The PDK used here is IHP SG13G2 with a modified .lib file: the timing, capacitance and power values were changed, while the .lef, .gds and wire RC files are unchanged. All results below are for the modified .lib, and differ from what the original PDK gives.

==> config.mk <==
export PLATFORM = ihp-sg13g2
export DESIGN_NAME = game_start_ctrl
export DESIGN_NICKNAME = d
export VERILOG_FILES = /design/src/rtl/game_start_ctrl.sv
export SDC_FILE = /design/constraint.sdc
export NUM_CORES = 1
export LEC_CHECK = 0
export CAP_MARGIN = 20
export CORE_AREA = 20 20 86 89
export CTS_BUF_LIST = sg13g2_buf_16
export DETAILED_ROUTE_END_ITERATION = 8
export DIE_AREA = 0 0 106 109
export DONT_BUFFER_PORTS = 1
export HOLD_SLACK_MARGIN = 0.05
export LIB_FILES = /design/modified/sg13g2_stdcell_typ_1p20V_25C.lib
export PLACE_DENSITY = 0.75
export SETUP_SLACK_MARGIN = 0.3
export SLEW_MARGIN = 20
export SYNTH_ARGS = -nofsm -noshare
export SYNTH_HDL_FRONTEND = slang
export SYNTH_SLANG_ARGS = --single-unit
==> constraint.sdc <==
create_clock -name clk -period 1 [get_ports clk]
set_input_delay 0.2 -clock clk [delete_from_list [all_inputs] [get_ports clk]]
set_output_delay 0.2 -clock clk [all_outputs]
set_load 0.05 [all_outputs]
==> src/rtl/game_start_ctrl.sv <==
// Game session controller: starts play on the first qualifying button press,
// ends it on game_over, then blocks restarts for HOLDOFF cycles.
module game_start_ctrl #(
  parameter int unsigned N       = 4,
  parameter int unsigned HOLDOFF = 16,
  parameter int unsigned EDGE    = 1,
  parameter int unsigned GW      = 8,
  localparam int unsigned IW     = (N > 1) ? $clog2(N) : 1
) (
  input  logic          clk,
  input  logic          reset,
  input  logic [N-1:0]  press,
  input  logic          game_over,
  output logic          active,
  output logic          over,
  output logic          ready,
  output logic          start,
  output logic [IW-1:0] first_id,
  output logic [GW-1:0] games
);

  localparam int unsigned CW = (HOLDOFF > 0) ? $clog2(HOLDOFF + 1) : 1;

  typedef enum logic [1:0] {IDLE, ACTIVE, OVER} state_t;

  state_t        state;
  logic [N-1:0]  press_q;
  logic [N-1:0]  q;
  logic [CW-1:0] cnt;
  logic [IW-1:0] low_id;
  logic          hold_done;
  logic          launch;

  // Qualifying presses: rising edges, or raw levels in legacy mode.
  always_comb begin
    q = (EDGE != 0) ? (press & ~press_q) : press;
  end

  // Lowest qualifying index wins when several buttons fire together.
  always_comb begin
    low_id = '0;
    for (int i = N - 1; i >= 0; i--) begin
      if (q[i]) low_id = IW'(i);
    end
  end

  always_comb begin
    hold_done = (cnt == CW'(HOLDOFF));
    ready     = (state == IDLE) || ((state == OVER) && hold_done);
    launch    = ready && (|q);
  end

  always_ff @(posedge clk) begin
    if (reset) begin
      state    <= IDLE;
      active   <= 1'b0;
      over     <= 1'b0;
      start    <= 1'b0;
      first_id <= '0;
      games    <= '0;
      cnt      <= '0;
      press_q  <= '1;
    end else begin
      press_q <= press;
      start   <= 1'b0;
      if (launch) begin
        state    <= ACTIVE;
        active   <= 1'b1;
        over     <= 1'b0;
        start    <= 1'b1;
        first_id <= low_id;
        games    <= games + GW'(1);
      end else begin
        case (state)
          ACTIVE: begin
            if (game_over) begin
              state  <= OVER;
              active <= 1'b0;
              over   <= 1'b1;
              cnt    <= '0;
            end
          end
          OVER: begin
            if (!hold_done) cnt <= cnt + CW'(1);
          end
          IDLE: ;
          default: begin
            state  <= IDLE;
            active <= 1'b0;
            over   <= 1'b0;
          end
        endcase
      end
    end
  end

endmodule

==> ihp-sg13g2_excerpts/config.mk <==
# From ihp-sg13g2/config.mk (excerpt)
# The design's config.mk overrides what is set with ?=.
export DONT_USE_CELLS += \
sg13g2_lgcp_1 \
sg13g2_sighold \
sg13g2_slgcp_1 \
sg13g2_dfrbp_2
export MIN_ROUTING_LAYER    ?= Metal2
export MAX_ROUTING_LAYER    ?= Metal5
==> ihp-sg13g2_excerpts/tech.lef <==
# From ihp-sg13g2/lef/sg13g2_tech.lef (excerpt)
LAYER Metal1
  TYPE ROUTING ;
  DIRECTION HORIZONTAL ;
  PITCH 0.42 ;
  WIDTH 0.16 ;
END Metal1
LAYER Metal2
  TYPE ROUTING ;
  DIRECTION VERTICAL ;
  PITCH 0.48 ;
  WIDTH 0.20 ;
END Metal2
LAYER Metal3
  TYPE ROUTING ;
  DIRECTION HORIZONTAL ;
  PITCH 0.42 ;
  WIDTH 0.20 ;
END Metal3
LAYER Metal4
  TYPE ROUTING ;
  DIRECTION VERTICAL ;
  PITCH 0.48 ;
  WIDTH 0.20 ;
END Metal4
LAYER Metal5
  TYPE ROUTING ;
  DIRECTION HORIZONTAL ;
  PITCH 0.42 ;
  WIDTH 0.20 ;
END Metal5
# From ihp-sg13g2/lef/sg13g2_stdcell.lef (excerpt)
SITE CoreSite
  CLASS CORE ;
  SIZE 0.48 BY 3.78 ;
END CoreSite
==> ihp-sg13g2_excerpts/setRC.tcl <==
# From ihp-sg13g2/setRC.tcl (excerpt)
# Resistance in kohm and capacitance in pF, per um of wire. Final timing uses extracted values instead.
set_layer_rc -layer Metal2 -resistance 2.53519E-03 -capacitance 1.69121E-04
set_layer_rc -layer Metal3 -resistance 1.54329E-03 -capacitance 1.82832E-04
set_layer_rc -layer Metal4 -resistance 6.31424E-04 -capacitance 1.66454E-04
set_layer_rc -layer Metal5 -resistance 6.84051E-04 -capacitance 8.57431E-05
set_wire_rc -signal -resistance 2.07259E-03 -capacitance 1.73072E-04
set_wire_rc -clock -resistance 2.48603E-03 -capacitance 1.44812E-04
==> ihp-sg13g2_excerpts/modified/cells.lib <==
/* modified .lib (not the original values) */
/* Excerpt of the modified library that the flow read. Cells: for some kinds of gate, the type with
   the most instances after synthesis (run 1). It also covers part of the worst setup path after
   synthesis (run 1). Delay tables are given for some arcs of that path, cut to the rows and columns
   near its slews and loads. Further tables are examples, with their first few index points only.
   Other cells, attributes and tables are omitted. */
/* /design/modified/sg13g2_stdcell_typ_1p20V_25C.lib (modified) */
library (sg13g2_stdcell_typ_1p20V_25C) {
  delay_model : table_lookup;
  capacitive_load_unit (1,pf);
  leakage_power_unit : "1pW";
  time_unit : "1ns";
  voltage_unit : "1V";
  nom_voltage : 1.2;
  power_lut_template (POWER_7x7ds1) {
    variable_1 : input_transition_time;
    variable_2 : total_output_net_capacitance;
  }
  lu_table_template (TIMING_DELAY_7x7ds1) {
    variable_1 : input_net_transition;
    variable_2 : total_output_net_capacitance;
  }
  power_lut_template (passive_POWER_7x1ds1) {
    variable_1 : input_transition_time;
  }
  cell (sg13g2_a21oi_1) {
    area : 9.072;
    cell_leakage_power : 155.689;
    pin (Y) {
      direction : "output";
      function : "!((A1*A2)+B1)";
      timing () {
        related_pin : "A2";
        timing_sense : negative_unate;
        timing_type : combinational;
        cell_rise (TIMING_DELAY_7x7ds1) {
          index_1 ("0.0186, 0.0966");
          index_2 ("0.001, 0.0234");
          values ( \
            "0.0587917, 0.199503", \
            "0.0889432, 0.235012" \
          );
        }
      }
      internal_power () {
        related_pin : "B1";
        rise_power (POWER_7x7ds1) {
          index_1 ("0.0186, 0.0966");
          index_2 ("0.001, 0.0234");
          values ( \
            "0.00110239, 0.00132234", \
            "0.00107317, 0.00120001" \
          );
        }
      }
    }
    pin (A1) {
      direction : "input";
      capacitance : 0.00259197;
      rise_capacitance : 0.00256789;
      fall_capacitance : 0.00261605;
    }
    pin (A2) {
      direction : "input";
      capacitance : 0.00262256;
      rise_capacitance : 0.00266241;
      fall_capacitance : 0.00258272;
    }
    pin (B1) {
      direction : "input";
      capacitance : 0.00247533;
      rise_capacitance : 0.00253597;
      fall_capacitance : 0.0024147;
    }
  }
  cell (sg13g2_and2_1) {
    area : 9.072;
    cell_leakage_power : 149.995;
    pin (X) {
      direction : "output";
      function : "(A*B)";
      timing () {
        related_pin : "A";
        timing_sense : positive_unate;
        timing_type : combinational;
        cell_rise (TIMING_DELAY_7x7ds1) {
          index_1 ("0.0186, 0.0966, 0.174");
          index_2 ("0.001, 0.0234, 0.039");
          values ( \
            "0.0543639, 0.110767, 0.146604", \
            "0.0807595, 0.137961, 0.173735", \
            "0.098081, 0.15596, 0.191919" \
          );
        }
      }
    }
    pin (A) {
      direction : "input";
      capacitance : 0.00312735;
      rise_capacitance : 0.00312958;
      fall_capacitance : 0.00312511;
    }
    pin (B) {
      direction : "input";
      capacitance : 0.00311943;
      rise_capacitance : 0.00318508;
      fall_capacitance : 0.00305377;
    }
  }
  cell (sg13g2_buf_1) {
    area : 7.2576;
    cell_leakage_power : 152.237;
    pin (X) {
      direction : "output";
      function : "A";
    }
    pin (A) {
      direction : "input";
      capacitance : 0.00228602;
      rise_capacitance : 0.00231566;
      fall_capacitance : 0.00225639;
    }
  }
  cell (sg13g2_buf_16) {
    area : 45.36;
    pin (X) {
      direction : "output";
      function : "A";
      timing () {
        related_pin : "A";
        timing_sense : positive_unate;
        timing_type : combinational;
        cell_fall (TIMING_DELAY_7x7ds1) {
          index_1 ("0.0966, 0.174");
          index_2 ("0.001, 0.3744, 0.624");
          values ( \
            "0.0921444, 0.154457, 0.187268", \
            "0.114766, 0.178957, 0.211879" \
          );
        }
      }
    }
    pin (A) {
      direction : "input";
      capacitance : 0.0172204;
      rise_capacitance : 0.0175092;
      fall_capacitance : 0.0169316;
    }
  }
  cell (sg13g2_dfrbpq_1) {
    area : 48.9888;
    cell_leakage_power : 393.097;
    pin (Q) {
      direction : "output";
      function : "IQ";
      timing () {
        related_pin : "CLK";
        timing_sense : non_unate;
        timing_type : rising_edge;
        cell_fall (TIMING_DELAY_7x7ds1) {
          index_1 ("0.0186, 0.0966");
          index_2 ("0.0648, 0.108");
          values ( \
            "0.204584, 0.269588", \
            "0.230317, 0.295218" \
          );
        }
      }
    }
    pin (CLK) {
      direction : "input";
      capacitance : 0.00274198;
      rise_capacitance : 0.00293966;
      fall_capacitance : 0.00251136;
      internal_power () {
        rise_power (passive_POWER_7x1ds1) {
          index_1 ("0.0186, 0.0966, 0.174");
          values ( \
            "0.00596527, 0.00575667, 0.00577093" \
          );
        }
      }
    }
    pin (D) {
      direction : "input";
      capacitance : 0.00140542;
      rise_capacitance : 0.00139543;
      fall_capacitance : 0.00141542;
    }
    pin (RESET_B) {
      direction : "input";
      capacitance : 0.00503579;
      rise_capacitance : 0.00504562;
      fall_capacitance : 0.0050276;
    }
    ff (IQ,IQN) {
      clear : "RESET_B'";
      clocked_on : "CLK";
      next_state : "D";
    }
  }
  cell (sg13g2_inv_1) {
    area : 5.4432;
    cell_leakage_power : 62.3732;
    pin (Y) {
      direction : "output";
      function : "!(A)";
      timing () {
        related_pin : "A";
        timing_sense : negative_unate;
        timing_type : combinational;
        cell_rise (TIMING_DELAY_7x7ds1) {
          index_1 ("0.0186, 0.0966, 0.174");
          index_2 ("0.001, 0.0234, 0.039");
          values ( \
            "0.0135727, 0.056032, 0.0845704", \
            "0.02629, 0.0840701, 0.113746", \
            "0.0326431, 0.10628, 0.139416" \
          );
        }
      }
    }
    pin (A) {
      direction : "input";
      capacitance : 0.00249468;
      rise_capacitance : 0.0025397;
      fall_capacitance : 0.00244967;
    }
  }
  cell (sg13g2_mux2_1) {
    area : 18.144;
    cell_leakage_power : 332.558;
    pin (X) {
      direction : "output";
      function : "(!S*A0)+(S*A1)";
      timing () {
        related_pin : "A0";
        timing_sense : positive_unate;
        timing_type : combinational;
        cell_rise (TIMING_DELAY_7x7ds1) {
          index_1 ("0.0186, 0.0966");
          index_2 ("0.001, 0.0234");
          values ( \
            "0.0482127, 0.0913093", \
            "0.0698852, 0.113185" \
          );
        }
      }
    }
    pin (A0) {
      direction : "input";
      capacitance : 0.00286397;
      rise_capacitance : 0.0029077;
      fall_capacitance : 0.00282022;
    }
    pin (A1) {
      direction : "input";
      capacitance : 0.00297115;
      rise_capacitance : 0.00301471;
      fall_capacitance : 0.00292759;
    }
    pin (S) {
      direction : "input";
      capacitance : 0.00520182;
      rise_capacitance : 0.00524949;
      fall_capacitance : 0.00515415;
    }
  }
  cell (sg13g2_nand2_1) {
    area : 7.2576;
    cell_leakage_power : 99.9321;
    pin (Y) {
      direction : "output";
      function : "!(A*B)";
    }
    pin (A) {
      direction : "input";
      capacitance : 0.0023376;
      rise_capacitance : 0.00237139;
      fall_capacitance : 0.00230382;
    }
    pin (B) {
      direction : "input";
      capacitance : 0.00241228;
      rise_capacitance : 0.00250778;
      fall_capacitance : 0.00231676;
    }
  }
  cell (sg13g2_nand4_1) {
    area : 10.8864;
    pin (Y) {
      direction : "output";
      function : "!(A*B*C*D)";
      timing () {
        related_pin : "C";
        timing_sense : negative_unate;
        timing_type : combinational;
        cell_fall (TIMING_DELAY_7x7ds1) {
          index_1 ("0.0186, 0.0966, 0.174");
          index_2 ("0.001, 0.0234, 0.039");
          values ( \
            "0.0799816, 0.259685, 0.383417", \
            "0.105888, 0.289973, 0.414126", \
            "0.123991, 0.316302, 0.441156" \
          );
        }
      }
    }
    pin (A) {
      direction : "input";
      capacitance : 0.00232553;
      rise_capacitance : 0.002351;
      fall_capacitance : 0.00230006;
    }
    pin (B) {
      direction : "input";
      capacitance : 0.00243838;
      rise_capacitance : 0.00251665;
      fall_capacitance : 0.00236009;
    }
    pin (C) {
      direction : "input";
      capacitance : 0.00245355;
      rise_capacitance : 0.00254212;
      fall_capacitance : 0.00236497;
    }
    pin (D) {
      direction : "input";
      capacitance : 0.00242947;
      rise_capacitance : 0.00252823;
      fall_capacitance : 0.00233071;
    }
  }
  cell (sg13g2_nor2_1) {
    area : 7.2576;
    cell_leakage_power : 58.8757;
    pin (Y) {
      direction : "output";
      function : "!(A+B)";
      internal_power () {
        related_pin : "B";
        rise_power (POWER_7x7ds1) {
          index_1 ("0.0186, 0.0966, 0.174");
          index_2 ("0.001, 0.0234, 0.039");
          values ( \
            "0.00107351, 0.00127431, 0.00127551", \
            "0.00103342, 0.00115258, 0.00116964", \
            "0.00110748, 0.00114194, 0.00115109" \
          );
        }
      }
    }
    pin (A) {
      direction : "input";
      capacitance : 0.00340556;
      rise_capacitance : 0.00337364;
      fall_capacitance : 0.00343748;
    }
    pin (B) {
      direction : "input";
      capacitance : 0.00326935;
      rise_capacitance : 0.0033519;
      fall_capacitance : 0.00318678;
    }
  }
  cell (sg13g2_nor4_2) {
    area : 21.7728;
    pin (Y) {
      direction : "output";
      function : "!(A+B+C+D)";
      timing () {
        related_pin : "D";
        timing_sense : negative_unate;
        timing_type : combinational;
        cell_rise (TIMING_DELAY_7x7ds1) {
          index_1 ("0.0186, 0.0966");
          index_2 ("0.001, 0.0468");
          values ( \
            "0.0579073, 0.31612", \
            "0.0804796, 0.339944" \
          );
        }
      }
    }
    pin (A) {
      direction : "input";
      capacitance : 0.00644995;
      rise_capacitance : 0.00637543;
      fall_capacitance : 0.00652445;
    }
    pin (B) {
      direction : "input";
      capacitance : 0.00640322;
      rise_capacitance : 0.00638379;
      fall_capacitance : 0.00642264;
    }
    pin (C) {
      direction : "input";
      capacitance : 0.00635271;
      rise_capacitance : 0.00638417;
      fall_capacitance : 0.00632125;
    }
    pin (D) {
      direction : "input";
      capacitance : 0.00619805;
      rise_capacitance : 0.00640492;
      fall_capacitance : 0.00599117;
    }
  }
  cell (sg13g2_o21ai_1) {
    area : 9.072;
    cell_leakage_power : 89.9144;
    pin (Y) {
      direction : "output";
      function : "!((A1+A2)*B1)";
      timing () {
        related_pin : "A1";
        timing_sense : negative_unate;
        timing_type : combinational;
        cell_rise (TIMING_DELAY_7x7ds1) {
          index_1 ("0.0186, 0.0966");
          index_2 ("0.001, 0.0234");
          values ( \
            "0.0414417, 0.138649", \
            "0.0591159, 0.15874" \
          );
        }
      }
    }
    pin (A1) {
      direction : "input";
      capacitance : 0.00414701;
      rise_capacitance : 0.00426094;
      fall_capacitance : 0.00403307;
    }
    pin (A2) {
      direction : "input";
      capacitance : 0.00410894;
      rise_capacitance : 0.00433887;
      fall_capacitance : 0.003879;
    }
    pin (B1) {
      direction : "input";
      capacitance : 0.00394784;
      rise_capacitance : 0.00405853;
      fall_capacitance : 0.00383716;
    }
  }
  cell (sg13g2_or2_1) {
    area : 9.072;
    cell_leakage_power : 140.172;
    pin (X) {
      direction : "output";
      function : "(A+B)";
      timing () {
        related_pin : "A";
        timing_sense : positive_unate;
        timing_type : combinational;
        cell_fall (TIMING_DELAY_7x7ds1) {
          index_1 ("0.0186, 0.0966, 0.174");
          index_2 ("0.001, 0.0234");
          values ( \
            "0.0908737, 0.154228", \
            "0.119646, 0.183807", \
            "0.139743, 0.205553" \
          );
        }
      }
    }
    pin (A) {
      direction : "input";
      capacitance : 0.00254281;
      rise_capacitance : 0.00253308;
      fall_capacitance : 0.00255254;
    }
    pin (B) {
      direction : "input";
      capacitance : 0.00236603;
      rise_capacitance : 0.00241943;
      fall_capacitance : 0.00231263;
    }
  }
  cell (sg13g2_tiehi) {
    area : 7.2576;
    cell_leakage_power : 77.2279;
    pin (L_HI) {
      direction : "output";
      function : "1";
    }
  }
  cell (sg13g2_xnor2_1) {
    area : 14.5152;
    cell_leakage_power : 155.814;
    pin (Y) {
      direction : "output";
      function : "!(A^B)";
      timing () {
        related_pin : "A";
        timing_sense : non_unate;
        timing_type : combinational;
        cell_rise (TIMING_DELAY_7x7ds1) {
          index_1 ("0.0186, 0.0966");
          index_2 ("0.001, 0.0234");
          values ( \
            "0.041341, 0.141675", \
            "0.0622727, 0.166123" \
          );
        }
      }
    }
    pin (A) {
      direction : "input";
      capacitance : 0.00522826;
      rise_capacitance : 0.00525913;
      fall_capacitance : 0.0051974;
    }
    pin (B) {
      direction : "input";
      capacitance : 0.00473213;
      rise_capacitance : 0.00475194;
      fall_capacitance : 0.00471232;
    }
  }
}
(results with the modified .lib)
---- Word-level counts from Yosys, hierarchy flattened ----
Cells that the tools add are included.
word-level totals
  register bits after elaboration ......... 24
  output and inout port bits .............. 14
operators by class
  $add $sub $neg .......................... 2
  eq/ne operators ......................... 7
  multiplexer cells ....................... 16
  bitwise gates (word level) .............. 4
  reductions and logical operators ........ 11
operators with widths
  cell                                                   number
  2-to-1 mux 2 bit                                       5
  2-to-1 mux 5 bit                                       2
  one-hot mux 5 bit (2 select lines)                     1
  adder 8 x 1 -> 8 bit, second input constant            1
  adder 5 x 1 -> 5 bit, second input constant            1
  equality test 5 bit, second input constant             1
  2-to-1 mux 1 bit                                       5
  bitwise AND 4 bit                                      1
  inequality test 2 bit, second input constant           2
  NOT 4 bit                                              1
  one-hot mux 1 bit (2 select lines)                     2
  one-hot mux 2 bit (2 select lines)                     1
  AND reduction 2 bit                                    2
  AND reduction 4 bit                                    1
  OR reduction 2 bit                                     2
  OR reduction 4 bit                                     1
  inequality test 3 bit, second input constant           1
  equality test 2 x 1 -> 1 bit, second input constant    1
  equality test 2 bit, second input constant             1
  logical AND 1 bit                                      2
  zero test 2 bit                                        1
  inequality test 2 x 1 -> 1 bit, second input constant  1
  NOT 1 bit                                              2
  nonzero test 2 bit                                     1
  logical OR 1 bit                                       1

---- Longest topological paths before layout ----
Gate-level depths: netlist (run 1).
  word-level depth ........................ 6
  mapped depth ............................ 7
  mapped depth without buffers ............ 5

---- Worst setup path after synthesis (run 1) ----
No wires, ideal clock.
  path type ............................... register to register
  start point ............................. register state[0]
  end point ............................... register games[1]
  arrival time ............................ 0.932 ns
  data required time ...................... 0.914 ns
  slack ................................... -0.018 ns
  stages on the path, launching flop included .. 7
  period minus slack after synthesis ...... 1.018 ns
  path through ............................ dfrbpq_1 -> buf_16 -> or2_1 -> nor4_2 -> or2_2 -> nand4_1 -> a21oi_1
on the way
  longest elaborated chain between the ends .. 4
  elaborated cells between the ends (all ways) .. 5
  those cells by class .................... eq/ne (1); reduce/logical (4)
RTL lines
  item                      RTL line  source
  start: declaration        26        state_t state;
  start signal: assignment  55        state <= IDLE;
  start signal: assignment  67        state <= ACTIVE;
  start signal: assignment  77        state <= OVER;
  equality test 2 bit       49        ready = (state == IDLE) || ((state == OVER) && hold_done);
  logical AND 1 bit         49
  logical OR 1 bit (*)      49
  named net ready           16        output logic ready,
  logical AND 1 bit (*)     50        launch = ready && (|q);
  end signal: assignment    72        games <= games + GW'(1);
  end: declaration          19        output logic [GW-1:0] games
The timed path passes the listed nets; every way through them passes the cells marked *.
A chain may end at the register's enable or synchronous reset.

---- Worst setup path after layout (run 1) ----
  start point ............................. register cnt[1]
  end point ............................... register games[5]
on the way
  longest elaborated chain between the ends .. 4
RTL lines
  item                      RTL line  source
  start: declaration        29        logic [CW-1:0] cnt;
  start signal: assignment  84        if (!hold_done) cnt <= cnt + CW'(1);
  equality test 5 bit       48        hold_done = (cnt == CW'(HOLDOFF));
  logical AND 1 bit         49
  logical OR 1 bit          49
  logical AND 1 bit         50
No other way between the ends.

---- Use of the excerpt's cells after synthesis (run 1) ----
instances and area
  cell              number  area of all instances (µm²)
  dfrbpq_1          22      1,077.8
  nor2_1            11      79.8
  a21oi_1           10      90.7
  nand2_1           9       65.3
  o21ai_1           7       63.5
  inv_1             6       32.7
  or2_1             5       45.4
  nand4_1           4       43.5
  mux2_1            3       54.4
  xnor2_1           3       43.5
  buf_1             3       21.8
  buf_16            1       45.4
  nor4_2            1       21.8
  and2_1            1       9.1
  tiehi             1       7.3
  other types (12)  32      359.3
  total             119     2,061.2

---- Cell delays on the worst setup path before layout (run 1) ----
No wires, ideal clock.
launch
  path type ............................... register to register
  launch clock arrival .................... 0.0000 ns
arc by arc
  cell      timing arc  transitions   input slew (ns)  output load (pF)  cell delay (ns)
  dfrbpq_1  CLK -> Q    rise -> fall  0.0000           0.0669            0.2017
  buf_16    A -> X      fall -> fall  0.1417           0.0291            0.1101
  or2_1     A -> X      fall -> fall  0.0241           0.0060            0.1070
  nor4_2    D -> Y      fall -> rise  0.0362           0.0068            0.0956
  or2_2     A -> X      rise -> rise  0.1123           0.0600            0.2011
  nand4_1   C -> Y      rise -> fall  0.1290           0.0026            0.1267
  a21oi_1   A2 -> Y     fall -> rise  0.0915           0.0014            0.0895
end of the path
  arrival time ............................ 0.9317 ns
  data required time ...................... 0.9136 ns
  slack ................................... -0.0181 ns

(results with the modified .lib)
==> results of run 1 <==
## final cells by class
cell class	count	area, um^2
Multi-Input combinational cell	85	902
Clock buffer	5	227
Sequential cell	22	1090
Clock inverter	2	10.9
Timing Repair Buffer	24	236
Tie cell	22	160
Fill cell	220	1570
Inverter	6	34.5
## state kept, by name, indices dropped and copies added (netlist names)
signal,flops
start,1
first_id,2
cnt,5
state,2
games,8
press_q,4
## cell usage in the layout, fill, tap and decap left out, drive strengths merged
cell type | netlist | final
nor2b | 4 | 4
nand2b | 6 | 6
buf | 5 | 29
o21ai | 7 | 7
dfrbpq | 22 | 22
nor2 | 11 | 11
nor4 | 3 | 3
and2 | 1 | 1
a21oi | 14 | 14
nand2 | 9 | 9
a21o | 1 | 1
nand3b | 1 | 1
or2 | 6 | 6
xnor2 | 3 | 3
tiehi | 1 | 22
or3 | 4 | 4
mux2 | 3 | 3
inv | 6 | 8
nor3 | 4 | 4
nand3 | 4 | 4
nand4 | 4 | 4
## path summary, 6_finish.rpt
kind,to,slack [ns],cells past startpoint
max reg2reg,games[5],0.07,7
max,games[5],0.07,7
min,games[6],0.12,1
min reg2reg,cnt[1],0.24,2
## cell families (layout without fill, tap and decap cells)
logic type | after synthesis | in the layout | synth area share (%)
and+or+nand+nor | 57 | 57 | 25.7
AOI/OAI and AO/OA | 22 | 22 | 10.9
DFF | 22 | 22 | 52.3
buffers and inverters | 11 | 37 | 5.99
xor gates and xnor gates | 3 | 3 | 2.11
muxes | 3 | 3 | 2.64
other | 1 | 22 | 0.352
## per-layer routing
metal,global-route usage (%),wire (um),vias up
Metal5,0,0,-
Metal3,6.75,1390,20
Metal1,-,-,492
Metal2,11.6,2100,379
Metal4,0,95,0
## timing repair
item                                    4_1_cts  5_1_grt
endpoints found under the setup margin       20       18
pin swaps                                     3        8
setup buffers                                 6        5
gates resized for setup                       5       14
## critical path: stages, from the launching register on
cell      delay (ns)
dfrbpq_2        0.12
nand2b_2        0.11
nor4_2          0.13
buf_1           0.09
o21ai_1         0.08
buf_8           0.10
or3_1           0.15
a21oi_2         0.07
## metrics by stage
stage	std cells	total power, W
2_1_floorplan	140	0.000849
3_3_place_gp	148	0.000870
3_5_place_dp	148	0.000874
4_1_cts	161	0.00153
5_1_grt	166	0.00161
6_report	166	0.00154
## power by group through the flow
| stage | Clock (W) | Combinational [W] | Sequential, W |
|---|---|---|---|
| floorplan | 0 | 0.000114 | 0.000736 |
| global placement | 0 | 0.000158 | 0.000711 |
| detailed placement | 0 | 0.000162 | 0.000712 |
| CTS | 0.000652 | 0.000174 | 0.000708 |
| global route | 0.000680 | 0.000218 | 0.000713 |
| finish | 0.000632 | 0.000195 | 0.000709 |
==> results_dict.tcl, run 1 <==
set metrics [dict create \
    required_ns 1.04 \
    worstMarginPinSlew_ns 0.248 \
    num_antenna_cells 0 \
    drv_slew 0 \
    synth.avg_cell_area_um2 17.3 \
    status "finished clean" \
    sw_frac_of_total_pct 28.9 \
    yosysTopAreaCell "dfrbpq_1" \
    cts_root_buf "buf_16" \
    cts_tree "built" \
    cts_buffers 5 \
    grt_usage_pct 4.46 \
    pwr-share-comb_pct 12.7 \
    die_h_um 109 \
    chipWidth_um 106 \
    final_antenna_net_count 0 \
    netlist.area_leader.share_pct 52.3 \
    numPortBuffers 0 \
    start_util_pct 48.8 \
    firstDrtPassIters 4 \
    maxCapViolCount 0 \
    ys_seq_area_share_pct 52.3 \
    seqPwrFrac_pct 46.2 \
    via_per_inst 5.37 \
    fmax_mhz 1070 \
    first_global_vias 860 \
    wl_per_cell_um 21.6 \
    drt_iter0_drc 115 \
    cts_sinks 22 \
    area_growth_pct 29.0 \
    crit_type "reg -> reg" \
    final_cell_area_um2 2660 \
    wirelength_um 3590 \
    power_density_nw_per_um2 577 \
    cp-end-kind "flip-flop" \
    hp-start "reset" \
    die-area_um2 11600 \
    min_period_over_period_pct 93.3 \
    cp_max_fo 8 \
    postLayoutCoreUtil_pct 62.9 \
    grt_first_pass_wirelength_um 5520 \
    htree_levels 2 \
    synthTopCellsByArea "dfrbpq_1 (52%), a21oi_1 (4.4%), nor2_1 (3.9%)" \
    ys_seq_elements 22 \
    synth-main-ff-cell "dfrbpq_1" \
    p_int_w 0.00109 \
    power.share.clock_pct 41.2 \
    yosys.cell_count.top_type "dfrbpq_1" \
    vdd_ir_drop_max_uv 2420 \
    hp-class "in -> reg" \
    r2r-start "cnt[1]" \
    synthCells 119 \
    startpoint_type "flip-flop" \
    nWellTaps 0 \
    min_period_ns 0.933 \
    synthTopCellsByCount "dfrbpq_1 (22), nor2_1 (11), a21oi_1 (10)" \
    drive_gt1_share_pct 23.5 \
    dr_total_vias 891 \
    fin_hold_ws_ns 0.119 \
    final.setup.tns_ns 0 \
    postCtsHoldBufs 0 \
    clock_skew_ns 0.000412 \
    io_pins 21 \
    drc 0 \
    crit_start "cnt[1]" \
    coreArea_um2 4230 \
    antenna_found_initial 0 \
    switchingPower_w 0.000444 \
    critPathArrivalTime_ns 0.97 \
    path_clk_slew_ns 0.02 \
    rsz0062_at_grt "yes" \
    power.leakage_nw 143 \
    synth_cell_type_count 27 \
    fp-row-count 17 \
    clock_latency_ns 0.12 \
    placed_area_um2 2260 \
    nets 173 \
    cts_buffer_depth 2 \
    yosysWarnings 1 \
    place.gp.congestion 0.479 \
    finalWorstSetupSlack_ns 0.0674 \
    dp_slack_ns 0.0924 \
    dp_hpwl_um 2530 \
    drv_fanout 0 \
    grt.overflow.total 0 \
    hold_violations 0 \
    synth_area_um2 2060 \
    maxSlewHeadroom_pct 90.1 \
    setup_viol 0 \
    grt_max_degree 25 \
]
No activity file was read; power rests on OpenSTA's default activity.
==> inputs of run 2 (changes only) <==
Settings changed: TNS_END_PERCENT set to 5.
Clock period 1 ns to 1.1 ns, I/O delays scaled along.
(results with the modified .lib)
==> run 2 against run 1 <==
Compared with the run above: first-iteration DRC count down 49%; clock skew about the same; non-clock buffer count down 11; total power down 10%; largest power group unchanged; highest routed layer unchanged.
==> results_dict.tcl, run 2 (synthesis gave the netlist of run 1 again) <==
set metrics [dict create \
    wirelength_um 3340 \
    die_h_um 109 \
    rrSetupSlack_ns 0.19 \
    setup_viol 0 \
    place.gp.congestion 0.497 \
    grt_first_pass_wirelength_um 5210 \
    nets 162 \
    critPathArrivalTime_ns 0.71 \
    cts_sinks 22 \
    coreArea_um2 4230 \
    final_cell_mix "tiehi (22), dfrbpq_1 (20), nor2_1 (10), buf_1 (10)" \
    startpoint_type "flip-flop" \
    grt.overflow.total 0 \
    clock_skew_ns 0.000588 \
    area_growth_pct 21.0 \
    htree_levels 2 \
    maxCapViolCount 0 \
    antenna_found_initial 0 \
    dr_total_vias 861 \
    dp_hpwl_um 2460 \
    drc 0 \
    hp-start "reset" \
    crit_start "cnt[0]" \
    holdPathEnd "games[5]" \
    io_pins 21 \
    largest_reg_flops 8 \
    postCtsHoldBufs 0 \
    status "finished clean" \
    wl_per_cell_um 21.5 \
    maxSlewHeadroom_pct 90.1 \
    grt_usage_pct 4.31 \
    nWellTaps 0 \
    min_period_ns 0.927 \
    layout_commonest_cell "tiehi" \
    first_global_vias 816 \
    cts_buffers 5 \
    power_density_nw_per_um2 554 \
    crit_type "reg -> out" \
    drive_gt1_share_pct 12.3 \
    reg_top3 "games: 8 flops, cnt: 5 flops, press_q: 4 flops" \
    start_util_pct 48.8 \
    drv_fanout 0 \
    cts_buffer_depth 2 \
    min_period_over_period_pct 84.3 \
    vdd_ir_drop_max_uv 5020 \
    top_register "games" \
    final_antenna_net_count 0 \
    clock_latency_ns 0.12 \
    via_per_inst 5.55 \
    grt_max_degree 25 \
    drt_iter0_drc 59 \
    numPortBuffers 0 \
    power.leakage_nw 151 \
    cp_max_fo 2 \
    num_antenna_cells 0 \
    fmax_mhz 1080 \
    rsz0062_at_grt "yes" \
    die-area_um2 11600 \
    finalWorstSetupSlack_ns 0.173 \
    nFillCells 235 \
    cp-end-kind "output port" \
    final.setup.tns_ns 0 \
    r2r-end "games[2]" \
    r2r-start "cnt[0]" \
    reg2reg_depth 6 \
    chipWidth_um 106 \
    cts_tree "built" \
    cts_root_buf "buf_16" \
    dp_slack_ns 0.0880 \
    fp-row-count 17 \
    worstMarginPinSlew_ns 0.248 \
    fin_hold_ws_ns 0.140 \
    hold_violations 0 \
    hold_depth 1 \
    path_clk_slew_ns 0.02 \
    firstDrtPassIters 4 \
    required_ns 0.88 \
    hp-class "in -> reg" \
    drv_slew 0 \
]
run 2: changes by cell type in the layout (fill, tap and decap cells not counted), moves of 2 or more:
cell | before | now
buf_8 | 3 | 1
buf_1 | 14 | 10
buf_2 | 7 | 1
a21oi_2 | 7 | 5
a21oi_1 | 7 | 9
nand2_1 | 7 | 9
dfrbpq_1 | 15 | 20
dfrbpq_2 | 7 | 2
nand2_2 | 2 | 0
run 2: how the worst max path moves through the flow:
stage	end	slack, ns	cells after the start
2_1_floorplan	games[1]	0.16	6
3_3_place_gp	games[2]	0.10	6
3_5_place_dp	games[2]	0.09	6
4_1_cts	ready	0.15	4
5_1_grt	ready	0.14	4
6_report	ready	0.17	4
run 2: routing by layer:
metal	vias to the layer above	wire length, um	global-route usage (%)
Metal5	-	0	0
Metal4	0	47	0
Metal3	11	1440	6.78
Metal2	380	1850	10.9
Metal1	470	-	-
run 2: power by group:
group | internal [W] | switching [W] | total, W
Combinational | 0.0000375 | 0.000124 | 0.000161
Sequential | 0.000607 | 0.0000281 | 0.000636
Clock | 0.000334 | 0.000250 | 0.000584
Total | 0.000979 | 0.000402 | 0.00138
run 2: layout make-up:
type	count	area (um^2)	share of cell area, %
flip-flops and latches	22	1080	43.4
multi-input cells	85	862	34.6
clock buffers	5	227	9.10
tie cells	22	160	6.40
repair buffers	13	120	4.80
inverters	6	32.7	1.31
clock inverters	2	10.9	0.437
run 2: worst max-delay path: stages, from the launching register on:
cell,delay (ns)
dfrbpq_2,0.12
or2_1,0.11
nor4_2,0.13
or2_2,0.13
buf_8,0.08
run 2: timing repair:
item	in CTS	in global routing
resized for setup	1	3
setup buffers	3	1
pin swaps	3	4
endpoints found under the setup margin	10	12
run 2: per-stage QoR:
step | utilization [%] | instances | cell area, um^2 | total power (W)
6_report | 59.0 | 155 | 2490 | 0.00138
3_3_place_gp | 52.4 | 144 | 2210 | 0.000785
2_1_floorplan | - | 140 | 2220 | 0.000767
4_1_cts | 58.6 | 154 | 2470 | 0.00139
3_5_place_dp | 52.4 | 144 | 2210 | 0.000792
5_1_grt | 59.0 | 155 | 2490 | 0.00145
==> inputs of run 3 (changes only) <==
Clock period 1.1 ns to 0.9 ns, I/O delays scaled along.
(results with the modified .lib)
==> run 3 against run 2 <==
Compared with the run above: utilization grew 6.2 points; cell area grew 11%; worst setup slack lost 0.16 ns; total power grew 25%; worst hold slack lost 0.040 ns; non-clock buffer count grew 7; clock skew grew 0.0011 ns; critical path depth is the same; first-iteration DRC count shrank 15%; critical path type unchanged; largest cell class unchanged.
==> results_dict.tcl, run 3 (synthesis gave the netlist of run 1 again) <==
set metrics [dict create \
    status "finished clean" \
    antenna_found_initial 0 \
    htree_levels 2 \
    area_growth_pct 33.7 \
    dp_slack_ns -0.0113 \
    wl_per_cell_um 21.5 \
    numPortBuffers 0 \
    grt_first_pass_wirelength_um 5360 \
    reg_top3 "games: 8 flops, cnt: 5 flops, press_q: 4 flops" \
    cts_tree "built" \
    grt_max_degree 25 \
    power_density_nw_per_um2 628 \
    coreArea_um2 4230 \
    worstMarginPinSlew_ns 0.185 \
    hold_violations 0 \
    drt_iter0_drc 50 \
    fp-row-count 17 \
    path_clk_slew_ns 0.02 \
    crit_chain "nand2b_2 -> nor4_2 -> or2_2 -> buf_8" \
    via_per_inst 5.44 \
    postCtsHoldBufs 0 \
    setup_viol 0 \
    cts_buffer_depth 2 \
    drv_fanout 0 \
    cts_root_buf "buf_16" \
    io_pins 21 \
    firstDrtPassIters 4 \
    dr_total_vias 882 \
    top_register "games" \
    start_util_pct 48.8 \
    maxSlewHeadroom_pct 92.6 \
    first_global_vias 890 \
    critical-path-max-stage-delay_ns 0.14 \
    cts_sinks 22 \
    cp_slowest_cell "nor4_2" \
    place.gp.congestion 0.499 \
    clock_latency_ns 0.12 \
    fmax_mhz 1130 \
    nets 169 \
    dp_hpwl_um 2510 \
    finalWorstSetupSlack_ns 0.0176 \
    required_ns 0.72 \
    hp-class "in -> reg" \
    startpoint_type "flip-flop" \
    num_antenna_cells 0 \
    rsz0062_at_grt "yes" \
    grt_usage_pct 4.22 \
    chipWidth_um 106 \
    cp-end-kind "output port" \
    cp_max_fo 2 \
    crit_type "reg -> out" \
    largest_reg_flops 8 \
    wirelength_um 3490 \
    drv_slew 0 \
    final_cell_mix "tiehi (22), dfrbpq_1 (19), buf_8 (10)" \
    critPathArrivalTime_ns 0.70 \
    cts_buffers 5 \
    nWellTaps 0 \
    final_antenna_net_count 0 \
    power.leakage_nw 146 \
    die_h_um 109 \
    vdd_ir_drop_max_uv 7390 \
    fin_hold_ws_ns 0.0998 \
    clock_skew_ns 0.00164 \
    layout_commonest_cell "tiehi" \
    drive_gt1_share_pct 27.2 \
    grt.overflow.total 0 \
    min_period_ns 0.882 \
    min_period_over_period_pct 98.0 \
    maxCapViolCount 0 \
    drc 0 \
    die-area_um2 11600 \
]
==> run 3: changes by cell type in the layout (fill, tap and decap cells not counted), sizes merged <==
| cell | delta |
|---|---|
| buf | +7 |
==> run 3: final cells by class <==
cell class / instances / area (um^2)
Fill cell: 195 / 1470
Sequential cell: 22 / 1080
Multi-Input combinational cell: 85 / 916
Inverter: 6 / 38.1
Clock buffer: 5 / 227
Clock inverter: 2 / 10.9
Timing Repair Buffer: 20 / 321
Tie cell: 22 / 160
==> run 3: worst max-delay path, delay by kind of cell (launching register included) <==
kind / cells / cell delay (ns)
buf+inv: 1 / 0.08
flops: 1 / 0.11
simple gates: 3 / 0.39
==> run 3: per-stage QoR <==
stage	cells	power, W	TNS (ns)	util (%)	cell area (um^2)
2_1_floorplan	140	0.000938	-0.0715	-	2220
3_3_place_gp	151	0.000963	0	53.6	2270
3_5_place_dp	151	0.000970	-0.0212	53.6	2270
4_1_cts	160	0.00173	-0.00294	62.5	2640
5_1_grt	162	0.00182	-0.145	65.2	2760
6_report	162	0.00173	0	65.2	2760
==> run 3: where the power goes <==
group          internal, W  switching [W]  total [W]
logic            0.0000771       0.000168   0.000245
registers         0.000743      0.0000372   0.000780
clock network     0.000408       0.000298   0.000706
==> run 3: path summary, 6_finish.rpt <==
path | startpoint | endpoint | slack, ns | cells past startpoint
min reg2reg | cnt[4] | cnt[4] | 0.25 | 2
max reg2reg | cnt[1] | games[1] | 0.02 | 6
max | cnt[1] | ready | 0.02 | 4
min | reset | games[3] | 0.1 | 1
==> run 3: repair_timing <==
item	4_1_cts	5_1_grt
setup buffers	2	2
cloned	0	0
endpoints found under the hold margin	0	0
setup endpoints to repair	26	23
resized for setup	25	17
pin swaps	21	18
==> run 3: routing by layer <==
metal	GRT usage, %	wire length, um	vias up
Metal4	0	59	0
Metal3	6.84	1530	10
Metal5	0	0	-
Metal2	10.4	1900	384
Metal1	-	-	488
